==> src/rtl/probe_pkg.sv <==
// Shared types for the probe engine request path.
// Holds the sequencer state encoding and datapath widths.
package probe_pkg;

  localparam int ADDR_W = 64;
  localparam int CNT_W  = 8;

  typedef enum logic [1:0] {
    IDLE,
    ISSUE,
    DRAIN,
    DONE
  } seq_state_t;

endpackage

==> src/rtl/credit_tracker.sv <==
// Outstanding-read counter for the request sequencer.
// Grants credit below the limit and flags stray responses.
module credit_tracker
  import probe_pkg::*;
#(
  parameter int MAX_OUTSTANDING = 16
) (
  input  logic clk,
  input  logic rst,
  input  logic clear,
  input  logic inc,
  input  logic dec,
  output logic credit_ok,
  output logic empty_next,
  output logic err
);

  localparam logic [CNT_W-1:0] MAX =
    CNT_W'(MAX_OUTSTANDING);

  logic [CNT_W-1:0] cnt;
  logic [CNT_W-1:0] cnt_nxt;
  logic             stray;
  logic             take;

  // a response with nothing in flight is dropped, not counted
  always_comb begin
    stray   = dec && (cnt == '0);
    take    = dec && !stray;
    cnt_nxt = cnt + CNT_W'(inc) - CNT_W'(take);
  end

  assign credit_ok  = cnt < MAX;
  assign empty_next = cnt_nxt == '0;

  always_ff @(posedge clk or negedge rst) begin
    if (!rst) begin
      cnt <= '0;
      err <= 1'b0;
    end else if (clear) begin
      cnt <= '0;
      err <= 1'b0;
    end else begin
      cnt <= cnt_nxt;
      if (stray) err <= 1'b1;
    end
  end

endmodule

==> src/rtl/mem_read_sequencer.sv <==
// Walks [start, end) by step issuing credit-limited reads.
// Completes once every issued read has returned.
module mem_read_sequencer
  import probe_pkg::*;
#(
  parameter int MAX_OUTSTANDING = 16
) (
  input  logic              clk,
  input  logic              rst,
  input  logic              go_in,
  input  logic [ADDR_W-1:0] start_in,
  input  logic [ADDR_W-1:0] end_in,
  input  logic [ADDR_W-1:0] step_in,
  output logic              req_valid_out,
  output logic [ADDR_W-1:0] req_addr_out,
  input  logic              req_ready_in,
  input  logic              rsp_valid_in,
  output logic              busy_out,
  output logic              done_out,
  output logic [ADDR_W-1:0] req_count_out,
  output logic              err_out
);

  seq_state_t        state;
  logic [ADDR_W-1:0] addr;
  logic [ADDR_W-1:0] lim;
  logic [ADDR_W-1:0] step;
  logic [ADDR_W:0]   sum;
  logic              go_ok;
  logic              hs;
  logic              last;
  logic              credit_ok;
  logic              empty_next;

  assign go_ok = go_in &&
    (state == IDLE || state == DONE);

  assign req_valid_out = (state == ISSUE) && credit_ok;
  assign req_addr_out  = addr;
  assign hs = req_valid_out && req_ready_in;

  // carry out of the add ends the walk like reaching the bound
  assign sum  = {1'b0, addr} + {1'b0, step};
  assign last = sum[ADDR_W] || (sum[ADDR_W-1:0] >= lim);

  credit_tracker #(
    .MAX_OUTSTANDING(MAX_OUTSTANDING)
  ) u_credit (
    .clk        (clk),
    .rst        (rst),
    .clear      (go_ok),
    .inc        (hs),
    .dec        (rsp_valid_in),
    .credit_ok  (credit_ok),
    .empty_next (empty_next),
    .err        (err_out)
  );

  always_ff @(posedge clk or negedge rst) begin
    if (!rst) begin
      state         <= IDLE;
      addr          <= '0;
      lim           <= '0;
      step          <= '0;
      req_count_out <= '0;
      busy_out      <= 1'b0;
      done_out      <= 1'b0;
    end else begin
      unique case (state)
        IDLE, DONE: begin
          if (go_in) begin
            addr          <= start_in;
            lim           <= end_in;
            step          <= (step_in == '0) ?
                             ADDR_W'(1) : step_in;
            req_count_out <= '0;
            if (start_in < end_in) begin
              state    <= ISSUE;
              busy_out <= 1'b1;
              done_out <= 1'b0;
            end else begin
              state    <= DONE;
              busy_out <= 1'b0;
              done_out <= 1'b1;
            end
          end
        end
        ISSUE: begin
          if (hs) begin
            addr          <= sum[ADDR_W-1:0];
            req_count_out <= req_count_out + ADDR_W'(1);
            if (last) state <= DRAIN;
          end
        end
        DRAIN: begin
          if (empty_next) begin
            state    <= DONE;
            busy_out <= 1'b0;
            done_out <= 1'b1;
          end
        end
        default: state <= IDLE;
      endcase
    end
  end

endmodule

==> config.mk <==
export PLATFORM = ihp-sg13g2
export DESIGN_NAME = mem_read_sequencer
export DESIGN_NICKNAME = d
export VERILOG_FILES = /design/src/rtl/probe_pkg.sv /design/src/rtl/credit_tracker.sv /design/src/rtl/mem_read_sequencer.sv
export SDC_FILE = /design/constraint.sdc
export NUM_CORES = 1
export LEC_CHECK = 0
export BUFFER_PORTS_ARGS = -buffer_cell sg13g2_buf_2
export CORE_MARGIN = 20
export CORE_UTILIZATION = 64
export DETAILED_ROUTE_END_ITERATION = 8
export PLACE_DENSITY_LB_ADDON = 0.05
export SLEW_MARGIN = 10
export SYNTH_ARGS = -nofsm -noshare
export SYNTH_HDL_FRONTEND = slang
export SYNTH_SLANG_ARGS = --single-unit
==> constraint.sdc <==
create_clock -name clk -period 4.7 [get_ports clk]
set_input_delay 0.705 -clock clk [delete_from_list [all_inputs] [get_ports clk]]
set_output_delay 0.705 -clock clk [all_outputs]
set_load 0.02 [all_outputs]
==> results of run 1 <==
==> worst min-delay path by stage <==
stage / from / to / slack [ps] / cells past startpoint
final: u_credit.cnt[7] / u_credit.cnt[7] / 290 / 2
after global routing: u_credit.cnt[7] / u_credit.cnt[7] / 310 / 2
after CTS: u_credit.cnt[7] / u_credit.cnt[7] / 290 / 2
after detailed placement: u_credit.cnt[7] / u_credit.cnt[7] / 280 / 2
after global placement: u_credit.cnt[7] / u_credit.cnt[7] / 270 / 2
after floorplan: u_credit.cnt[7] / u_credit.cnt[7] / 250 / 2
==> placed cells by master, fill, tap and decap left out <==
cell type,n
a21o_1,57
o21ai_1,355
inv_1,127
nor3_1,60
xnor2_1,116
buf_16,40
buf_2,329
nor4_2,1
or3_1,13
nor2_1,220
xor2_1,89
nand2b_1,68
buf_8,10
nand3b_1,18
nor4_1,49
a21oi_1,189
or4_1,5
a22oi_1,65
mux2_1,100
and4_1,12
nor3_2,3
and3_1,20
nor2_2,5
nand4_1,43
or2_1,47
nand2_1,231
buf_1,180
a21oi_2,5
nand3_1,108
nor2b_1,49
dfrbpq_1,269
and2_1,77
a221oi_1,49
==> layer usage <==
layer / wire length (um) / global-route usage
Metal4: 5470 / 0.00574
Metal5: 80 / 0
Metal2: 45700 / 0.359
Metal3: 42500 / 0.239
==> layout make-up <==
cell class | count | area (um2) | area share
timing repair buffer | 509 | 4290 | 0.104
inverter | 127 | 691 | 0.0168
clock buffer | 50 | 2050 | 0.0498
sequential | 269 | 13200 | 0.320
multi-input combinational | 2054 | 20900 | 0.509
==> Yosys cell counts <==
master    number
a21oi_1      189
nor4_1        49
a21o_1        57
buf_4         19
buf_1        261
a22oi_1       65
or4_1          5
or3_1         13
o21ai_1      355
or2_1         47
nor2b_1       49
nand2b_1      68
and4_1        12
nand4_1       43
dfrbpq_1     269
and2_1        77
buf_2         35
nand3b_1      18
a21oi_2        5
xnor2_1      116
and3_1        20
nor3_2         3
xor2_1        89
nor4_2         1
nor2_2         5
inv_1        127
nor3_1        60
a221oi_1      49
buf_8          5
nand2_1      231
nand3_1      108
mux2_1       100
nor2_1       220
==> registers in the layout, summed over array words and instances (netlist names) <==
register / cells
req_count_out: 64
busy_out: 1
done_out: 1
req_addr_out: 64
state: 2
u_credit.cnt: 8
lim: 64
step: 64
u_credit.err: 1
==> logic make-up after synthesis <==
| group | after synthesis |
|---|---|
| AOI/OAI and AO/OA | 720 |
| xor gates and xnor gates | 205 |
| buffers and inverters | 447 |
| DFF | 269 |
| muxes | 100 |
| and+or+nand+nor | 1029 |
==> power by group through the flow <==
stage                     logic (uW)  clock network [uW]  registers [uW]
after floorplan                 6330                   0            4680
after global placement          7410                   0            5000
after detailed placement        7640                   0            5040
after CTS                       7710                2110            5020
after global routing            8540                2190            5120
final                           7870                2110            5040
==> critical path: stages, from the launching register on <==
cell and delay [ps]:
dfrbpq_1 270, nand3_1 200, nand4_1 150, and4_1 310, o21ai_1 220, buf_1 190, a221oi_1 370, xnor2_1 160
nand2b_1 70, o21ai_1 120, nor4_2 160, a221oi_1 120, a221oi_1 270, a221oi_1 160, o21ai_1 160, a21oi_1 90
or3_1 180, a221oi_1 210, a21oi_1 110, o21ai_1 170, a21oi_2 90, o21ai_1 80
==> per-stage QoR <==
step	hold slack, ps	setup slack, ps	cells	total power (uW)	util
5_1_grt	312	530	3009	15800	0.716
2_1_floorplan	254	1570	2770	11000	-
3_5_place_dp	281	854	2959	12700	0.680
6_report	289	710	3009	15000	0.716
4_1_cts	289	827	3009	14800	0.716
3_3_place_gp	265	1060	2959	12400	0.680
==> metrics.yaml, run 1 <==
timing:
  drv_fanout: 0
  finClkSkew_ps: 15.1
  period_share: 0.849
  worst_slew_pin_slew_ps: 442
  finalSetupViolations: 0
  fmax_mhz: 251
  relSlewSlack: 0.824
  grt_setup_unrepaired: "false"
  slew_violations: 0
  tns_ps: 0
  hold_viol: 0
  finalCriticalPeriod_ps: 3990
routing:
  wl_per_cell_um: 31.2
  drc: 0
  drt_iter0_markers: 1494
  totalWireLength_mm: 93.8
  antenna_left: 0
  via_per_inst: 6.87
  drtPass1Iterations: 5
  via_count: 20685
synth:
  synth_comb_area_leader: "simple AND/OR/NAND/NOR gates"
  synth_area_leaders: "dfrbpq_1 35%, o21ai_1 8.6%, buf_1 5.1%"
  synth_cell_type_count: 33
  yosysTopAreaCell: "dfrbpq_1"
  synthXorXnorAreaFrac: 0.0795
  avgSynthCellArea_um2: 13.5
  ys_ff_latch: 269
  yosysSeqAreaShare: 0.352
  synth_compound_area_frac: 0.191
  synth_fp_nets: 2967
  synth-warning-count: 1
  synth_cells: 2770
  synth_top_area_frac: 0.352
  synth_simple_gate_area_frac: 0.241
  synth.mux.area_fraction: 0.0485
  synth_area_um2: 37400
pwr:
  vdd_drop_max_mv: 10.2
  clockPowerShare: 0.141
  p_per_area_nw_per_um2: 365
  switching_share: 0.412
  p_leak_uw: 1.28
  seq_power_share: 0.335
  intPower_uw: 8830
  p_sw_uw: 6180
  power_frac_comb: 0.524
finish:
  fin_nets: 3201
  finalInstanceArea_um2: 41200
  syn2layout_area_growth_pct: 9.98
  drive_above_1_share: 0.131
  insertedDiodeCount: 0
  fillerInstances: 2766
global_route:
  grt_max_degree: 9
  antenna_found_initial: 0
  grt-ovfl-total: 0
  first_global_vias: 19691
  grt_usage: 0.148
  grt_pass1_wl_mm: 139
critical_path:
  crit_arrival_ps: 4170
  cp-endpoint: "state[0]"
  required_ps: 4880
  cp_max_fo: 8
  end_kind: "flop"
  crit_path_start_kind: "flop"
  r2r_slack_ps: 710
  rr_worst_depth: 21
  r2r-end: "state[0]"
  crit_path_start: "step[0]"
  critical_path_class: "reg2reg"
  timing.rr.start: "step[0]"
cts:
  h-tree-depth: 3
  holdBufCountCts: 0
  cts_buffers: 43
  clk_pin_slew_ps: 30
  clock_latency_ps: 310
  cts_sinks: 269
  clockRootBuffer: "buf_8"
  cts_tree: "built"
  cts_setup_buffers: 0
  ctsResizeCount: 0
  cts_buffer_depth: 3
outcome:
  outcome: "complete, no violations"
place:
  hpwlAfterDp_mm: 76.7
  placed_area_um2: 39100
  globalplace.congestion: 0.588
  numPortBuffers: 328
floorplan:
  core_region_area_um2: 57500
  die_h_um: 282
  tapCellCount: 0
  std_cell_rows: 63
  start_util: 0.651
  ios: 329
  die_w_um: 282
  dieArea_um2: 79400
min_path:
  min_path_type: "reg2reg"
job:
  drv_cap: 0
Note: power is estimated with default switching activity, not from simulation.
==> run 2: changes to the inputs <==
Settings changed: ABC_AREA from default to 1, CORE_UTILIZATION 64 to 58.
Clock period 4.7 ns to 3.8 ns, I/O delays scaled along.
==> metrics.yaml, run 2 <==
outcome:
  outcome: "finished, violations left"
  violations: "setup timing"
finish:
  drive_above_1_share: 0.177  # +0.0468
  ff_latch_area_um2: 13200  # about the same
  multi_input_area_um2: 16700  # -20%
  syn2layout_area_growth_pct: 25.1
  final_cell_mix: "433 x inv_1, 399 x buf_1, 375 x nand2_1"
  fillerInstances: 2594  # -6.2%
  finalInstanceArea_um2: 40400  # -1.8%
  insertedDiodeCount: 0  # unchanged
  fin_nets: 3506  # +9.5%
  mostFrequentLayoutCell: "inv_1"
floorplan:
  ios: 329  # unchanged
  die_h_um: 276  # -2.1%
  tapCellCount: 0  # unchanged
  die_w_um: 276  # -2.1%
  std_cell_rows: 61  # -3.2%
  start_util: 0.594  # -0.0565
  dieArea_um2: 76200  # -4.1%
  core_region_area_um2: 54300  # -5.5%
global_route:
  grt_pass1_wl_mm: 129  # -7.0%
  grt_usage: 0.142  # -0.00585
  grt_max_degree: 9  # unchanged
  antenna_found_initial: 0  # unchanged
  grt-ovfl-total: 0  # unchanged
  first_global_vias: 19170  # -2.6%
routing:
  wl_metal4_mm: 6.49  # +19%
  via_per_inst: 6.06  # -12%
  wl_per_cell_um: 26.0  # -16%
  totalWireLength_mm: 86.3  # -8.0%
  drt_iter0_markers: 1247  # -17%
  wl_metal3_mm: 36.0  # -15%
  drc: 0  # unchanged
  wirelength_metal2_mm: 43.6  # -4.7%
  antenna_left: 0  # unchanged
  drtPass1Iterations: 5  # unchanged
  via_count: 20097  # -2.8%
critical_path:
  slowest_stage: "nand3b_1"
  cpPeakStageDelay_ps: 210  # -160 ps
  cpMostUsedCell: "nor2_2"
  crit_path_start_kind: "flop"
  r2r_slack_ps: -450  # -1160 ps
  critical_path_class: "reg2reg"
  end_kind: "flop"
  crit_arrival_ps: 4430  # +260 ps
  cp_max_fo: 4  # -4
  required_ps: 3980  # -900 ps
synth:
  yosysTopAreaCell: "dfrbpq_1"
  synth_cell_type_count: 30  # -9.1%
  ys_ff_latch: 269  # unchanged
  synth_area_leaders: "dfrbpq_1 41%, nand2_1 11%, o21ai_1 8.8%"
  synthFlopType: "dfrbpq_1"
  avgSynthCellArea_um2: 12.4  # -8.2%
  yosysMostFrequentCell: "nand2_1"
  synth_fp_nets: 2802  # -5.6%
  yosysSeqAreaShare: 0.408  # +0.0559
  synthTopCellsByCount: "499 x nand2_1, 438 x inv_1, 314 x o21ai_1, 287 x nor2_1, 269 x dfrbpq_1"
  synth_area_um2: 32300  # -14%
  synth_cells: 2605  # -6.0%
  synth-warning-count: 1  # unchanged
  synth_top_area_frac: 0.408  # +0.0559
timing:
  relSlewSlack: 0.859  # +0.0350
  finClkSkew_ps: 13.3  # -1.80 ps
  finalSetupViolations: 15  # +15
  period_share: 1.12  # +0.270
  slew_violations: 0  # unchanged
  layout_setup_ws_ps: -452  # -1160 ps
  tns_ps: -3790  # -3790 ps
  fmax_mhz: 235  # -6.2%
  worst_slew_pin_slew_ps: 354  # -87.7 ps
  drv_fanout: 0  # unchanged
  grt_setup_unrepaired: "true"
  finalCriticalPeriod_ps: 4250  # +262 ps
  hold_viol: 0  # unchanged
cts:
  cts_tree: "built"
  cts_sinks: 269  # unchanged
  cts_buffers: 43  # unchanged
  clockRootBuffer: "buf_8"
  h-tree-depth: 3  # unchanged
  cts_buffer_depth: 3  # unchanged
  clock_latency_ps: 310  # about the same
  clk_pin_slew_ps: 30  # about the same
pwr:
  vdd_drop_max_mv: 13.5  # +33%
  total_power_uw: 17200  # +14%
  p_per_area_nw_per_um2: 425  # +16%
  p_leak_uw: 1.11  # -13%
min_path:
  min_path_type: "reg2reg"
place:
  numPortBuffers: 328  # unchanged
  globalplace.congestion: 0.568  # -3.4%
  hpwlAfterDp_mm: 66.7  # -13%
  placed_area_um2: 36600  # -6.5%
job:
  drv_cap: 0  # unchanged
[run 2: cell count changes in the layout (fill, tap and decap cells not counted), moves of 43 or more]
cell | before | now
inv_1 | 127 | 433
nand2_2 | 0 | 130
and2_1 | 77 | 15
or2_1 | 47 | 4
nand2_1 | 231 | 375
a21o_1 | 57 | 5
buf_1 | 180 | 399
xor2_1 | 89 | 14
nor2_1 | 220 | 266
mux2_1 | 100 | 27
xnor2_1 | 116 | 71
[run 2: per-layer routing]
metal   track usage  share of wire  vias to the layer above
Metal4       0.0102          0.075                       18
Metal1            -              -                     9953
Metal3        0.215           0.42                      952
Metal2        0.358           0.51                     9174
Metal5     0.000449         0.0021                        -
[run 2: cells by family (layout without fill, tap and decap cells)]
| logic type | after synthesis | count (layout) | share of synthesized area |
|---|---|---|---|
| AO/OA/AOI/OAI | 543 | 543 | 0.157 |
| XOR/XNOR | 85 | 85 | 0.0382 |
| buffers and inverters | 523 | 1232 | 0.0932 |
| flip-flops | 269 | 269 | 0.408 |
| multiplexers | 27 | 27 | 0.0152 |
| AND/OR/NAND/NOR | 1158 | 1158 | 0.289 |
[run 2: final timing paths]
path / endpoint / depth (start not counted) / startpoint
min in group asynchronous: req_count_out[38] / 2 / rst
worst max-delay path: req_count_out[61] / 37 / req_count_out[0]
max in group asynchronous: lim[10] / 5 / rst
worst min-delay path: lim[35] / 2 / lim[35]
worst min register to register: lim[35] / 2 / lim[35]
worst max register to register: req_count_out[61] / 37 / req_count_out[0]
[run 2: area by class of cell]
class,instances,share of cell area
multi-input combinational,1813,0.414
sequential,269,0.326
timing repair buffer,744,0.149
inverter,438,0.0592
clock buffer,50,0.0507
[run 2: where the power goes]
group	total (uW)	switching, uW	internal, uW
Clock	2600	889	1720
Sequential	5960	593	5370
Combinational	8590	5260	3330
[run 2: metrics by stage]
step | utilization | cells | worst slack, ps | hold WS (ps)
after floorplan | - | 2605 | -235 | 266
after global routing | 0.744 | 3314 | -791 | 312
final | 0.744 | 3314 | -452 | 294
after detailed placement | 0.673 | 3112 | -208 | 284
after global placement | 0.673 | 3112 | -58.5 | 278
after CTS | 0.735 | 3326 | -52.0 | 293
[run 2: timing repair]
item | 4_1_cts | 5_1_grt
pin swaps | 15 | 54
setup buffers | 164 | 56
hold buffers | 0 | 0
resized for setup | 28 | 154
endpoints found under the setup margin | 9 | 33
[run 2: worst max-delay path: cells and delay by family, from the launching register on]
family	cells	cell delay, ps
AO/OA/AOI/OAI	2	140
buffers and inverters	1	110
AND/OR/NAND/NOR	34	3740
flip-flops	1	180
==> run 3: changes to the inputs <==
==> constraint.sdc (replaced) <==
create_clock -name clk -period 3.8 [get_ports clk]
set_input_delay 0.57 -clock clk [delete_from_list [all_inputs] [get_ports clk]]
set_output_delay 0.57 -clock clk [all_outputs]
set_load 0.005 [all_outputs]
==> metrics.yaml, run 3 (synthesis gave the netlist of run 2 again) <==
outcome:
  outcome: "finished, violations left"
  violations: "setup timing"
finish:
  final_cell_mix: "436 x inv_1, 399 x nand2_1, 373 x buf_1"
  fin_util: 0.736  # -0.00788
  fillerInstances: 2662  # +2.6%
  insertedDiodeCount: 0  # unchanged
  fin_nets: 3469  # -1.1%
  finalInstanceArea_um2: 40000  # -1.1%
  syn2layout_area_growth_pct: 23.8
  mostFrequentLayoutCell: "inv_1"
  ff_latch_area_um2: 13200  # about the same
  multi_input_area_um2: 16600  # -0.70%
  drive_above_1_share: 0.165  # -0.0120
global_route:
  grt_usage: 0.136  # -0.00625
  grt_max_degree: 9  # unchanged
  use_metal4: 0.00692  # -0.00332
  grt_pass1_wl_mm: 124  # -4.2%
  metal2_usage: 0.349  # -0.00900
  top_usage_layer: "Metal2"
  antenna_found_initial: 0  # unchanged
  first_global_vias: 18592  # -3.0%
  use_metal3: 0.203  # -0.0121
  grt-ovfl-total: 0  # unchanged
place:
  numPortBuffers: 328  # unchanged
  hpwlAfterDp_mm: 66.2  # -0.84%
  placed_area_um2: 36500  # -0.19%
  globalplace.congestion: 0.577  # +1.7%
  preCtsSetupSlack_ps: -200  # +8.48 ps
timing:
  period_share: 1.18  # +0.0617
  worst_slew_pin_slew_ps: 329  # -24.9 ps
  grt_setup_unrepaired: "true"
  finClkSkew_ps: 12.8  # -0.471 ps
  slew_violations: 0  # unchanged
  fmax_mhz: 223  # -5.2%
  fin_hold_ws_ps: 294  # +0.803 ps
  hold_viol: 0  # unchanged
  finalCriticalPeriod_ps: 4490  # +235 ps
  layout_setup_ws_ps: -687  # -235 ps
  finalSetupViolations: 16  # +1
  drv_fanout: 0  # unchanged
  relSlewSlack: 0.869  # +0.00992
  tns_ps: -6070  # -2280 ps
routing:
  wl_per_cell_um: 25.5  # -2.1%
  drc: 0  # unchanged
  via_count: 19731  # -1.8%
  drtPass1Iterations: 5  # unchanged
  via_per_inst: 6.02  # -0.71%
  totalWireLength_mm: 83.5  # -3.2%
  antenna_left: 0  # unchanged
  drt_iter0_markers: 1184  # -5.1%
cts:
  cts_sinks: 269  # unchanged
  cts_tree: "built"
  cts_buffer_depth: 3  # unchanged
  clock_latency_ps: 310  # about the same
  clk_pin_slew_ps: 30  # about the same
  cts_buffers: 43  # unchanged
  clockRootBuffer: "buf_8"
  h-tree-depth: 3  # unchanged
pwr:
  power_frac_comb: 0.483  # -0.018
  p_sw_uw: 6370  # -5.5%
  seq_power_share: 0.361  # +0.013
  p_leak_uw: 1.13  # +1.7%
  switching_share: 0.383  # -0.00955
  p_per_area_nw_per_um2: 416  # -2.1%
  clockPowerShare: 0.156  # +0.004
  intPower_uw: 10200  # -1.6%
  vdd_drop_max_mv: 13.2  # -2.1%
critical_path:
  timing.rr.start: "req_count_out[1]"
  cp-endpoint: "req_count_out[35]"
  rr_worst_depth: 47  # +27%
  path_buf_inv: 25  # +24
  crit_path_start: "req_count_out[1]"
  slowest_stage: "dfrbpq_2"
  critPathTopFamily: "simple AND/OR/NAND/NOR gates"
  end_kind: "flop"
  r2r_slack_ps: -690  # -230 ps
  crit_path_start_kind: "flop"
  r2r-end: "req_count_out[35]"
  cpPeakStageDelay_ps: 190  # -20 ps
  critical_path_class: "reg2reg"
  crit_cells: 47  # +27%
  crit_arrival_ps: 4650  # +220 ps
  cp_max_fo: 2  # -2
  cpMostUsedCell: "buf_1"
  required_ps: 3970  # about the same
floorplan:
  start_util: 0.594  # unchanged
  ios: 329  # unchanged
  die_h_um: 276  # unchanged
  tapCellCount: 0  # unchanged
  die_w_um: 276  # unchanged
  dieArea_um2: 76200  # unchanged
  core_region_area_um2: 54300  # unchanged
  std_cell_rows: 61  # unchanged
job:
  drv_cap: 0  # unchanged
min_path:
  min_path_type: "reg2reg"
==> run 3: cell type report <==
cell class,count,area share
Inverter,438,0.0597
Multi-Input combinational cell,1813,0.416
Clock buffer,50,0.0513
Sequential cell,269,0.330
Timing Repair Buffer,707,0.143
==> run 3: how the worst min path moves through the flow <==
stage | end | depth (start not counted) | from | slack, ps
floorplan | state[1] | 2 | state[1] | 270
global placement | state[1] | 2 | state[1] | 280
detailed placement | lim[1] | 2 | lim[1] | 290
CTS | lim[1] | 2 | lim[1] | 290
global route | busy_out | 2 | busy_out | 320
finish | lim[1] | 2 | lim[1] | 290
==> run 3: worst min-delay path, delay by kind of cell, from the launching register on <==
family	cells	cell delay, ps
compound gates	1	40
flops	1	170
simple gates	1	40
==> run 3: power by group through the flow <==
stage          clock (uW)  combinational, uW  sequential (uW)
2_1_floorplan           0               5130             5770
3_3_place_gp            0               7020             5980
3_5_place_dp            0               7230             6000
4_1_cts              2600               7450             5980
5_1_grt              2690               8940             6090
6_report             2600               8030             5990
==> run 3: stage by stage <==
step                      power, uW  std cells
final                         16600       3277
after CTS                     16000       3226
after detailed placement      13200       3103
after global routing          17700       3277
after global placement        13000       3103
after floorplan               10900       2605
==> run 3: timing repair <==
action,4_1_cts,5_1_grt
pin swaps,10,44
gates cloned,0,0
endpoints found under the setup margin,12,29
hold buffers,0,0
gates resized for setup,22,116
setup buffers,73,72
endpoints found under the hold margin,0,0
==> run 3: per-layer routing <==
metal,vias to the layer above,wire (um)
Metal1,9885,-
Metal2,8945,43300
Metal3,893,34100
Metal4,8,6100
Metal5,-,62
